### src/rtl/mesh_term_fifo_bank.sv
// mesh_term_fifo_bank: per-terminal FWFT ingress FIFOs with flush, occupancy, broadcast count and sticky error flags
module mesh_term_fifo_bank #(
  parameter int ROWS = 2,
  parameter int COLUMS = 2,
  parameter int pckg_sz = 20,
  parameter int fifo_depth = 4,
  parameter logic [7:0] bdcst = 8'hFF,
  parameter int CNT_W = 8,
  localparam int NTERM = 2*ROWS + 2*COLUMS,
  localparam int OCC_W = $clog2(fifo_depth + 1)
) (
  input  logic                     clk,
  input  logic                     reset,
  input  logic [NTERM-1:0]         push,
  input  logic [NTERM*pckg_sz-1:0] push_data,
  input  logic [NTERM-1:0]         flush,
  input  logic [NTERM-1:0]         popin,
  output logic [NTERM-1:0]         pndng_i_in,
  output logic [NTERM*pckg_sz-1:0] data_out_i_in,
  output logic [NTERM-1:0]         full,
  output logic [NTERM*OCC_W-1:0]   occupancy,
  output logic [NTERM*CNT_W-1:0]   bcast_cnt,
  output logic [NTERM-1:0]         overflow,
  output logic [NTERM-1:0]         underflow
);
  localparam int PTR_W = (fifo_depth > 1) ? $clog2(fifo_depth) : 1;
  function automatic logic [PTR_W-1:0] wrap_inc(input logic [PTR_W-1:0] p);
    return (p == PTR_W'(fifo_depth - 1)) ? '0 : p + 1'b1;
  endfunction
  for (genvar i = 0; i < NTERM; i++) begin : g_ch
    logic [pckg_sz-1:0] mem [fifo_depth];
    logic [PTR_W-1:0] rd, wr;
    logic [OCC_W-1:0] occ;
    logic [CNT_W-1:0] bc;
    logic ovf, unf;
    logic [pckg_sz-1:0] din;
    logic pnd, ful, do_pop, do_push, is_bc;
    assign din = push_data[i*pckg_sz +: pckg_sz];
    assign pnd = occ != '0;
    assign ful = occ == OCC_W'(fifo_depth);
    assign do_pop = popin[i] & pnd & ~flush[i];
    assign do_push = push[i] & (~ful | do_pop) & ~flush[i];
    assign is_bc = din[pckg_sz-1 -: 8] == bdcst;
    always_ff @(posedge clk)
      if (do_push & ~reset) mem[wr] <= din;
    always_ff @(posedge clk) begin
      if (reset) begin
        rd <= '0;
        wr <= '0;
        occ <= '0;
        bc <= '0;
        ovf <= 1'b0;
        unf <= 1'b0;
      end else if (flush[i]) begin
        rd <= '0;
        wr <= '0;
        occ <= '0;
      end else begin
        if (do_push) wr <= wrap_inc(wr);
        if (do_pop) rd <= wrap_inc(rd);
        occ <= occ + OCC_W'(do_push) - OCC_W'(do_pop);
        if (do_push & is_bc & ~&bc) bc <= bc + 1'b1;
        if (push[i] & ~do_push) ovf <= 1'b1;
        if (popin[i] & ~pnd) unf <= 1'b1;
      end
    end
    assign pndng_i_in[i] = pnd;
    assign data_out_i_in[i*pckg_sz +: pckg_sz] = pnd ? mem[rd] : '0;
    assign full[i] = ful;
    assign occupancy[i*OCC_W +: OCC_W] = occ;
    assign bcast_cnt[i*CNT_W +: CNT_W] = bc;
    assign overflow[i] = ovf;
    assign underflow[i] = unf;
  end
endmodule
### config.mk
export PLATFORM = asap7
export DESIGN_NAME = mesh_term_fifo_bank
export DESIGN_NICKNAME = d
export VERILOG_FILES = /design/src/rtl/mesh_term_fifo_bank.sv
export SDC_FILE = /design/constraint.sdc
export NUM_CORES = 1
export LEC_CHECK = 0
export ABC_AREA = 1
export BUFFER_PORTS_ARGS = -buffer_cell BUFx2_ASAP7_75t_R
export CORE_ASPECT_RATIO = 2
export CORE_MARGIN = 1
export CORE_UTILIZATION = 42
export CORNER = WC
export CTS_BUF_LIST = BUFx2_ASAP7_75t_R
export DETAILED_ROUTE_END_ITERATION = 10
export SLEW_MARGIN = 20
export SYNTH_ARGS = -nofsm -noshare
export SYNTH_HDL_FRONTEND = slang
export SYNTH_SLANG_ARGS = --single-unit
export TNS_END_PERCENT = 20
### constraint.sdc
# times in ps, capacitances in fF
create_clock -name clk -period 1270 [get_ports clk]
set_input_delay 63.5 -clock clk [delete_from_list [all_inputs] [get_ports clk]]
set_output_delay 63.5 -clock clk [all_outputs]
set_load 1 [all_outputs]
Yosys cells after proc, flatten, opt, wreduce, memory -nomap -nowiden
Memory sizes are Yosys's and may differ from the RTL's. A register that Yosys moved wholly into a read port is not among the register bits.
Cells that the tools add are included.
- memories: 8
- register bits: 136
- logic and storage cells: 353
- output and inout port bits: 280
- memory bits (writable): 640
- reductions and logical operators: 56
- $add $sub $neg: 40
- multiplexer cells: 56
- eq/ne operators: 32
- bitwise gates (word level): 113
- memory list (name ; depth ; bits a word ; rd ports ; clocked after Yosys merged registers in ; wr ports ; line ; RTL):
    g_ch[0].mem ; 4 ; 20 ; 1 ; 1 ; 1 ; 31 ; logic [pckg_sz-1:0] mem [fifo_depth];
    g_ch[1].mem ; 4 ; 20 ; 1 ; 1 ; 1 ; 31 ;
    g_ch[2].mem ; 4 ; 20 ; 1 ; 1 ; 1 ; 31 ;
    g_ch[3].mem ; 4 ; 20 ; 1 ; 1 ; 1 ; 31 ;
    g_ch[4].mem ; 4 ; 20 ; 1 ; 1 ; 1 ; 31 ;
    g_ch[5].mem ; 4 ; 20 ; 1 ; 1 ; 1 ; 31 ;
    +2 memories ; - ; - ; - ; - ; - ; - ;
- operator list (kind ; number):
    20-bit two-way mux ; 8
    1-bit bitwise AND ; 72
    8-bit by 1-bit adder with 8-bit output (second input constant) ; 8
    8-bit equality test (second input constant) ; 8
    2-bit two-way mux ; 32
    8-bit AND reduction ; 8
    2-bit AND reduction ; 24
    1-bit inverter ; 33
    2-bit by 1-bit adder with 2-bit output (second input constant) ; 16
    2-bit equality test (second input constant) ; 16
    3-bit by 1-bit adder with 3-bit output ; 8
    3-bit equality test (second input constant) ; 8
    3-bit nonzero test ; 8
    3-bit by 1-bit subtractor with 3-bit output ; 8
    1-bit two-way mux ; 16
    2-bit OR reduction ; 8
    1-bit zero test ; 8
    1-bit bitwise OR ; 8

Logic depth before layout (Yosys ltp)
Gate-level depths: netlist of run 1.
- depth in word-level cells: 9
- depth in mapped cells: 11
- gate-level depth less buffers: 10

Worst setup path after synthesis of run 1
No wires, ideal clock.
- path kind: flip-flop to flip-flop
- start point: register g_ch[4].occ[0]
- end point: register g_ch[4].occ[2]
- cell stages (with the launch flop): 11
- required time: 1241.3 ps
- arrival: 448.1 ps
- clock period less this slack: 476.8 ps
- setup slack: 793.2 ps
- path through: DFFHQNx1 -> NAND2x2 -> NOR2x2 -> AOI21x1 -> XOR2x2 -> OR2x2 -> BUFx3 -> FAx1 -> NAND2x1 -> AND2x2 -> OA21x2
- elaborated cells on any way between the ends: 10
- classes of those cells: add/sub: 2; eq/ne: 1; bitwise: 6; reduce/logical: 1
- RTL lines (element ; line ; RTL):
    start, declared ; 33 ; logic [OCC_W-1:0] occ;
    start signal, assigned ; 61 ; occ <= occ + OCC_W'(do_push) - OCC_W'(do_pop);
    3-bit equality test ; 40 ; assign ful = occ == OCC_W'(fifo_depth);
    net g_ch[4].ful ; 37 ; logic pnd, ful, do_pop, do_push, is_bc;
    1-bit inverter ; 42 ; assign do_push = push[i] & (~ful | do_pop) & ~flush[i];
    1-bit bitwise OR ; 42 ;
    1-bit bitwise AND (2 in a row) ; 42 ;
    3-bit by 1-bit adder with 3-bit output ; 61 ;
    3-bit by 1-bit subtractor with 3-bit output ; 61 ;
The timed path passes the listed nets, and every way through them passes these cells.
A chain may end at the register's enable or synchronous reset.

Worst setup path in the final report of run 1
- start point: input port reset
- end point: memory g_ch[7].mem[3][4]
- word-level cells in the longest chain between the ends: 4
- ends and longest elaborated chain (element ; line ; RTL):
    start, declared ; 13 ; input logic reset,
    1-bit inverter ; 45 ; if (do_push & ~reset) mem[wr] <= din;
    1-bit bitwise AND ; 45 ;
    1-bit two-way mux ; 45 ;
    1-bit two-way mux (not written as such) ; 45 ;
    end, declared ; 31 ;
Every way passes these cells.

==> results of run 1 <==
worst min-delay path by stage:
stage                         end  slack (ps)  cells past startpoint
2_1_floorplan   g_ch[4].mem[1][0]          76                      1
3_3_place_gp        g_ch[1].bc[6]          89                      1
3_5_place_dp        g_ch[1].bc[6]          89                      1
4_1_cts        g_ch[4].mem[1][16]        -139                      2
5_1_grt        g_ch[4].mem[3][12]         0.2                      8
6_report              g_ch[2].unf          40                      8
cell usage after synthesis (12+ instances only):
cell type / instances
OR3x1: 12
AND2x2: 27
INVx2: 12
OAI21x1: 158
NAND3x1: 28
OA21x2: 34
INVx1: 349
NAND2x2: 68
AO21x1: 1168
NAND2x1: 238
NOR3x1: 19
DFFHQNx1: 792
AND4x1: 21
BUFx6f: 22
NOR2x1: 626
XOR2x2: 45
AND3x1: 33
AOI21x1: 246
BUFx3: 29
BUFx4f: 18
BUFx2: 213
sequential cells by signal, indices dropped and copies added, names as in the netlist, named ones only:
signal	cells
g_ch.mem	640
g_ch.bc	64
g_ch.occ	24
g_ch.rd	16
g_ch.wr	16
g_ch.ovf	8
g_ch.unf	8
routing by layer:
layer / up-vias / global-route usage [%] / routed length (microns)
M7: - / 0 / 0
M6: 0 / 0 / 0
M5: 0 / 2.76 / 403
M4: 397 / 4.02 / 1370
M3: 2036 / 24.3 / 7180
M2: 22900 / 22.4 / 4800
M1: 17500 / - / -
stage by stage:
stage                     area [sq um]  hold WS, ps  total power [mW]
after floorplan                    540         76.2             0.958
after global placement             567         88.8             0.996
after detailed placement           569         88.9             0.998
after CTS                          661         -139              1.38
after global routing               694        0.182              1.44
final                              694         40.1              1.39
tightest hold or removal path, delay by kind of cell:
family,cells,cell delay [ps]
AO/OA/AOI/OAI,1,31
buffers and inverters,5,123
AND/OR/NAND/NOR,2,40
logic make-up (layout without fill, tap and decap cells):
logic type	count (synthesis)	in the layout	share of synthesized area, %
AO/OA/AOI/OAI	1616	1616	28.6
AND/OR/NAND/NOR	1096	1096	19.3
flip-flops	792	792	42.8
buffers and inverters	649	2588	7.58
XOR/XNOR	49	49	1.46
adder cells (fa/ha/maj)	6	6	0.227
power by group through the flow:
stage	clock network (mW)	logic (mW)	registers [mW]
after floorplan	0	0.201	0.758
after global placement	0	0.233	0.763
after detailed placement	0	0.235	0.762
after CTS	0.346	0.291	0.739
after global routing	0.368	0.327	0.743
final	0.340	0.311	0.739
layout make-up:
cell class / count / share of cell area [%]
Clock buffer: 195 / 2.05
Tap cell: 468 / 1.97
Multi-Input combinational cell: 2767 / 38.6
Clock inverter: 33 / 0.311
Timing Repair Buffer: 1999 / 21.4
Inverter: 361 / 2.32
Sequential cell: 792 / 33.3
cell usage in the layout, fill, tap and decap left out, drive strengths merged:
| master | synthesis | routed |
|---|---|---|
| AND2 | 27 | 27 |
| AND3 | 33 | 33 |
| AND4 | 21 | 21 |
| AO21 | 1168 | 1168 |
| AOI21 | 246 | 246 |
| AOI211 | 9 | 9 |
| BUF | 288 | 2194 |
| DFFHQN | 792 | 792 |
| FA | 6 | 6 |
| INV | 361 | 394 |
| NAND2 | 306 | 306 |
| NAND3 | 28 | 28 |
| NOR2 | 637 | 637 |
| NOR3 | 19 | 19 |
| OA21 | 34 | 34 |
| OA211 | 1 | 1 |
| OAI21 | 158 | 158 |
| OR2 | 10 | 10 |
| OR3 | 15 | 15 |
| XNOR2 | 4 | 4 |
| XOR2 | 45 | 45 |
what timing repair did:
action                                   CTS  global route
endpoints found under the setup margin     0             0
resized for setup                          0             0
hold buffers                            1033           407
hold endpoints to repair                 792           487
==> run metrics, run 1 <==
CP Capture Type flip-flop; Clock Pin Slew Worst Setup and Hold Paths 41 ps; DR iter-0 viols 564; Psw between 0.3 and 0.4 mW; Async SR Flop Fraction 0%; non-filler cells, final roughly 6.6k; CP required 1471 ps; CTS tree done; Die Span Y 52.7 microns; drt first pass iters 4; sequential share of the synthesized area 42.8%; Fillers 6687; row count 187; worst skew pair latency between 200 and 250 ps; Clock power frac between 20 and 25%; Crit Path Max Fanout 38; Comb power frac 22.4%; Yosys cell types 29; Die Span X 27.3 microns; cell accounting for the most synthesized area DFFHQNx1; crit path cell chain BUFx2, BUFx2, BUFx2, BUFx2, BUFx4, BUFx2, BUFx2, INVx4, BUFx3, AND4x1, BUFx2, NOR2x1, AO21x1, BUFx2; synthesis-stage register bit count 792; Sequential cell area 231 sq um; critical path class in -> reg; # placed instances 4927; vias per inst 6.48; Post-route DRC 0; Placeable Area 1280 sq um; clk buf depth 3; Lkg Pwr between 8000 and 9000 nW; final setup fails 0; status completed; largest cells by area after synthesis DFFHQNx1 43%, AO21x1 19%, NOR2x1 10%; Area Overhead vs Synth 28.5%; clk sink count 792; Die ar. between 1000 and 1500 sq um; Levels on crit path 14; mapped cell area 540 sq um; Startpoint Class input pin; Worst R2R Path Depth 10; routability cong. 0.568; num ports 466; Worst setup endpoint g_ch[7].mem[3][4]; Net Sw Frac 27.6%; Synth Instances 4208; worst vdd ir 0.680 mV; max-cap violations 0; global route overflow 0; final setup TNS 0 ps; fmax ~1300 MHz; Net Count, Synth 4400; dpl ws 507 ps; Worst Path Arrival a little under 1000 ps; DP HPWL 8800 microns; Max-slew headroom 22.6%; Tot GR Track Use approximately 11%; port bufs 465; Worst Path Buf+Inv 11; yosys warns 1; total CTS buffers 135; setup slack, reg-to-reg 561 ps; Starting Density a little over two fifths; Seq pwr share 53.2%; antenna-violating nets left 0; number of global-route vias before repair 39.9k; final hold violations 0; Setup WS post-layout 491 ps; Worst R2R Start g_ch[7].occ[1]; final WL 13800 microns; Root Buffer BUFx2; fin crit period 779 ps; per-cell routed wire length 2.08 microns; ANT cells 0; most used cell, CP BUFx2; CP startpoint reset; ratio of cells with drive above 1 in the final layout 40.0%; worst min path class in -> reg; Avg Cell Area, Syn 0.128 sq um; Yosys top cell area share 42.8%; Synth Flop Type DFFHQNx1; capturing point of the worst reg2reg path g_ch[7].mem[3][4]; HP Start popin[2]; Slowest cell on crit path AND4x1; delay-heaviest family, CP buffers and inverters; first-pass GRT wire length slightly above 20000 microns; Worst Max-Slew Pin Slew 248 ps; internal power 0.998 mW; postcts setup bufs 0; CP max stage delay 159 ps; RSZ-0062 raised after global routing false; Slew Viols, Final 0; Core Util, Final approximately 54%; Final nets 6248; area of the multi-input gates 268 sq um; power per cell area 2000 nW/um^2; Clock Skew 25.5 ps; period utilisation layout 61.4%; pin count of the biggest net entering global routing 42; via count 42.9k; H-tree levels 4
(Power assumes the default switching activity.)
==> run 2, diff against run 1 <==
==> constraint.sdc (replaced) <==
# times in ps, capacitances in fF
create_clock -name clk -period 760 [get_ports clk]
set_input_delay 38 -clock clk [delete_from_list [all_inputs] [get_ports clk]]
set_output_delay 38 -clock clk [all_outputs]
set_load 1 [all_outputs]
==> run metrics, run 2 (same netlist as run 1, synthesis figures left out) <==
status completed; HP Start push_data[62]; worst min path class in -> reg; Slew Viols, Final 0 (unchanged); Die Span Y 52.7 microns (unchanged); Seq pwr share 52.2% (-1.0 points); final setup fails 0 (unchanged); power per cell area 3290 nW/um^2 (+64%); via count 44.3k (+3.3%); ratio of cells with drive above 1 in the final layout 43.2% (+3.2 points); Post-route DRC 0 (unchanged); first-pass GRT wire length 20300 microns (-1.2%); internal power 1.71 mW (+71%); row count 187 (unchanged); WHS Endpoint g_ch[3].mem[0][2]; routability cong. 0.569 (+0.16%); final hold violations 0 (unchanged); port bufs 465 (unchanged); Worst Path Arrival 653 ps (-328 ps); H-tree levels 4 (unchanged); setup slack, reg-to-reg 116 ps (-446 ps); most frequent cells in the layout 2482 x BUFx2, 1168 x AO21x1, 784 x DFFHQNx1; Startpoint Class flip-flop; fin crit period 691 ps; Net Sw Frac 27.4% (-0.18 points); Tot GR Track Use 10.9% (-0.13 points); fmax 1450 MHz; Worst R2R Start g_ch[6].occ[1]; area of the multi-input gates 268 sq um (unchanged); Crit Path Max Fanout 21 (-45%); GRT M2 Usage 22.3% (-0.13 points); max reg flops 640 (unchanged); Core Util, Final 56.3% (+1.9 points); Worst Max-Slew Pin Slew 241 ps (-6.70 ps); max-cap violations 0 (unchanged); DP HPWL 8710 microns (-1.0%); Worst R2R Path Depth 13 (+3); Clock Skew 23.3 ps (-2.24 ps); pin count of the biggest net entering global routing 41 (-2.4%); grt peak-use layer M3; hold depth 9 (+1); CP Capture Type output pin; Clock Pin Slew Worst Setup and Hold Paths 44 ps (+3 ps); CTS tree done; antenna-violating nets left 0 (unchanged); M3 Usage GRT 23.8% (-0.49 points); Design Power 2.36 mW (+70%); number of global-route vias before repair 39.9k (-0.023%); capturing point of the worst reg2reg path g_ch[6].mem[1][0]; num ports 466 (unchanged); GRT M4 Usage 4.18% (+0.16 points); Sequential cell area 231 sq um (unchanged); Max-slew headroom 24.7% (+2.1 points); biggest regs g_ch.mem: 640 flops, g_ch.bc: 64 flops, g_ch.occ: 24 flops; drt first pass iters 4 (unchanged); Die Span X 27.3 microns (unchanged); Die ar. 1440 sq um (unchanged); final WL 14100 microns (+2.4%); DR iter-0 viols 648 (+15%); per-cell routed wire length 2.03 microns (-2.6%); most common cell after layout, fill and taps aside BUFx2; clk buf depth 3 (unchanged); worst vdd ir 1.21 mV (+78%); CP required 722 ps (-749 ps); critical path class reg -> out; period utilisation layout 90.9%; Placeable Area 1280 sq um (unchanged); most flop-heavy register g_ch.mem; Clock power frac 24.2% (-0.2 points); Final nets 6585 (+5.4%); Fillers 6591 (-1.4%); total CTS buffers 134 (-0.74%); vias per inst 6.37 (-1.8%); Area Overhead vs Synth 33.1%; Starting Density 42.3% (unchanged); Comb power frac 23.6% (+1.2 points); Psw 0.647 mW (+69%); Root Buffer BUFx2; ANT cells 0 (unchanged); Lkg Pwr 8990 nW (+4.3%); global route overflow 0 (unchanged); worst skew pair latency 220 ps (about the same); clk sink count 792 (unchanged)
-- run 2: cell types whose count changed in the layout (fill, tap and decap cells not counted), sizes merged --
cell  delta
BUF    +347
INV      -3
-- run 2: worst max-delay path, stage by stage, from the launching register on --
cell	delay [ps]
DFFHQNx1	79
BUFx2	80
INVx1	70
BUFx4f	56
AO21x1	37
AO21x1	39
AOI21x1	23
BUFx2	42
-- run 2: how the worst max path moves through the flow --
| stage | to | slack, ps |
|---|---|---|
| floorplan | g_ch[4].occ[2] | 283 |
| global placement | g_ch[2].mem[3][1] | 194 |
| detailed placement | g_ch[2].mem[3][14] | 184 |
| CTS | data_out_i_in[153] | 8 |
| global route | data_out_i_in[155] | -0.1 |
| finish | data_out_i_in[153] | 69 |
-- run 2: per-stage QoR --
step,std cells,worst slack (ps),setup TNS [ps],hold WS (ps),area [sq um]
floorplan,4208,283,0,50.7,540
global placement,4932,194,0,78.7,570
detailed placement,4938,184,0,79.1,570
CTS,6209,8.11,0,-168,663
global route,6959,-0.0983,-0.0983,-0.628,718
finish,6959,69.2,0,42.9,718
-- run 2: cell type report --
| class | count | share of cell area, % |
|---|---|---|
| clock buffers | 204 | 2.07 |
| repair buffers | 2337 | 24.1 |
| inverters | 361 | 2.25 |
| multi-input cells | 2767 | 37.3 |
| well taps | 468 | 1.90 |
| flip-flops and latches | 792 | 32.2 |
| clock inverters | 30 | 0.276 |
-- run 2: power groups by stage --
stage,combinational [mW],clock [mW],sequential (mW)
after floorplan,0.332,0,1.26
after global placement,0.386,0,1.27
after detailed placement,0.389,0,1.27
after CTS,0.490,0.584,1.23
after global routing,0.585,0.620,1.24
final,0.557,0.572,1.23
-- run 2: what timing repair did --
item	in CTS	in global routing
endpoints found under the hold margin	792	537
resized for setup	0	1
setup buffers	0	1
hold buffers	1037	741
endpoints found under the setup margin	0	23
-- run 2: layer usage --
metal	share of wire [%]	up-vias	wire, microns
M7	0	-	0
M6	0	0	0
M5	2.8	2	388
M4	10	359	1450
M3	52	2130	7390
M2	35	23600	4870
M1	-	18200	-
==> run 3, diff against run 2 <==
--- a/config.mk
+++ b/config.mk
@@ -7,12 +7,15 @@
 export LEC_CHECK = 0
 export ABC_AREA = 1
 export BUFFER_PORTS_ARGS = -buffer_cell BUFx2_ASAP7_75t_R
+export CELL_PAD_IN_SITES_DETAIL_PLACEMENT = 2
+export CELL_PAD_IN_SITES_GLOBAL_PLACEMENT = 2
 export CORE_ASPECT_RATIO = 2
 export CORE_MARGIN = 1
-export CORE_UTILIZATION = 42
+export CORE_UTILIZATION = 39
 export CORNER = WC
-export CTS_BUF_LIST = BUFx2_ASAP7_75t_R
 export DETAILED_ROUTE_END_ITERATION = 10
+export PLACE_DENSITY_LB_ADDON = 0.1
+export RECOVER_POWER = 100
 export SLEW_MARGIN = 20
 export SYNTH_ARGS = -nofsm -noshare
 export SYNTH_HDL_FRONTEND = slang
==> run metrics, run 3 (same netlist as run 1, synthesis figures left out) <==
H-tree levels 2 (-2); max reg flops 640 (unchanged); worst min path class in -> reg; Die ar. 1550 sq um (+7.3%); fin crit period 671 ps (-19.9 ps); max-cap violations 0 (unchanged); most frequent cells in the layout 1168 x AO21x1, 1106 x BUFx2, 787 x DFFHQNx1; Clock power frac 34.0% (+9.8 points); Fillers 9004 (+37%); fmax 1490 MHz (+3.0%); Clock Pin Slew Worst Setup and Hold Paths 22 ps (-22 ps); ratio of cells with drive above 1 in the final layout 27.0% (-16 points); Net Sw Frac 24.2% (-3.2 points); worst vdd ir 2.33 mV (+92%); final WL 14300 microns (+1.4%); via count 38.8k (-12%); Seq pwr share 48.5% (-3.7 points); area of the multi-input gates 266 sq um (-0.69%); CP required 869 ps (+147 ps); biggest regs g_ch.mem: 640 flops, g_ch.bc: 64 flops, g_ch.occ: 24 flops; final hold violations 0 (unchanged); internal power 1.93 mW (+13%); ANT cells 0 (unchanged); CP Capture Type flip-flop; Comb power frac 17.5% (-6.1 points); power per cell area 4040 nW/um^2 (+23%); drt first pass iters 4 (unchanged); pin count of the biggest net entering global routing 41 (unchanged); DP HPWL 9410 microns (+8.0%); Design Power 2.56 mW (+8.3%); global route overflow 0 (unchanged); row count 194 (+3.7%); critical path class reg -> reg; violated checks slew limit; Placeable Area 1370 sq um (+7.7%); status finished, violations left; clk buf depth 3 (unchanged); final setup TNS 0 ps (unchanged); Die Span Y 54.6 microns (+3.6%); Area Overhead vs Synth 17.4%; per-cell routed wire length 2.55 microns (+26%); Setup WS post-layout 89.1 ps (+19.9 ps); clk sink count 792 (unchanged); Worst Max-Slew Pin Slew 346 ps (+106 ps); Root Buffer BUFx16f; Slew Viols, Final 69 (+69); Psw 0.619 mW (-4.4%); Tot GR Track Use 10.9% (-0.056 points); port bufs 465 (unchanged); Crit Path Max Fanout 19 (-9.5%); Max-slew headroom -8.26% (-33 points); routability cong. 0.549 (-3.5%); first-pass GRT wire length 21600 microns (+6.5%); Starting Density 39.3% (-3.0 points); Lkg Pwr 7920 nW (-12%); most flop-heavy register g_ch.mem; Startpoint Class flip-flop; DR iter-0 viols 706 (+9.0%); number of global-route vias before repair 39.2k (-1.7%); dpl ws 188 ps (+3.71 ps); Worst Path Arrival 780 ps (+127 ps); final setup fails 0 (unchanged); antenna-violating nets left 0 (unchanged); CTS resizes 0 (unchanged); most common cell after layout, fill and taps aside AO21x1; num ports 466 (unchanged); Post-route DRC 0 (unchanged); Sequential cell area 231 sq um (about the same); worst skew pair latency 123 ps (-97 ps); period utilisation layout 88.3% (-2.6 points); Clock Skew 12.2 ps (-11.1 ps); Final nets 5277 (-20%); RSZ-0062 raised after global routing false; total CTS buffers 43 (-68%); CTS tree done; vias per inst 6.92 (+8.7%); Die Span X 28.3 microns (+3.5%)
==> run 3: cell types whose count changed in the layout (fill, tap and decap cells not counted), moves of 5 or more <==
cell and delta:
NAND2x2 -25, BUFx24 +40, BUFx5 -7, INVx2 -32, NOR2x2 -6, BUFx6f -8, NOR2x1 +6, BUFx10 +8
INVx1 +11, BUFx3 -20, NAND2x1 +25, BUFx2 -1376, BUFx16f +5
==> run 3: worst max-delay path, cell delays in order (launching register included) <==
cell and delay (ps):
DFFHQNx1 100, NAND2x1 62, NOR2x2 37, AOI21x1 63, NAND2x2 35, OR3x1 49, BUFx2 43, BUFx2 80
BUFx2 108, NAND2x1 45, OAI21x1 22
==> run 3: repair_timing <==
item	4_1_cts	5_1_grt
setup buffers	0	0
endpoints found under the hold margin	718	0
hold buffers	563	0
==> run 3: power groups by stage <==
stage          Sequential [mW]  Combinational (mW)  Clock, mW
6_report                  1.24               0.448      0.869
5_1_grt                   1.25               0.474      0.910
4_1_cts                   1.24               0.451      0.885
3_5_place_dp              1.27               0.394          0
3_3_place_gp              1.27               0.388          0
2_1_floorplan             1.26               0.332          0
==> run 3: cell type report <==
type / instances / share of cell area (%)
Multi-Input combinational cell: 2767 / 42.0
Sequential cell: 792 / 36.5
Timing Repair Buffer: 1120 / 13.1
Clock buffer: 67 / 3.50
Inverter: 361 / 2.52
Tap cell: 486 / 2.24
Clock inverter: 12 / 0.239
==> run 3: final timing paths <==
path,startpoint,endpoint,slack (ps),depth (start not counted)
setup / recovery,g_ch[5].occ[0],g_ch[5].mem[3][0],89,10
hold / removal,push[5],g_ch[5].ovf,13,4
setup reg to reg,g_ch[5].occ[0],g_ch[5].mem[3][0],89,10
hold reg to reg,g_ch[1].bc[7],g_ch[1].bc[7],89,1
==> run 3: stage by stage <==
step / hold slack, ps / instance area [sq um] / std cells / utilization, %
floorplan: 50.7 / 540 / 4208 / -
global placement: 78.3 / 570 / 4947 / 41.4
detailed placement: 79.1 / 570 / 4951 / 41.5
CTS: 0.00180 / 635 / 5593 / 46.2
global route: 2.52 / 634 / 5605 / 46.1
finish: 12.8 / 634 / 5605 / 46.1
==> run 3: metal layers <==
layer  track usage [%]  vias to the layer above  wire, microns
M1                   -                    15500              -
M2                23.5                    21800           5530
M3                24.0                     1267           7390
M4                3.24                      196           1100
M5                1.62                        0            277
M6                   0                        0              0
M7                   0                        -              0
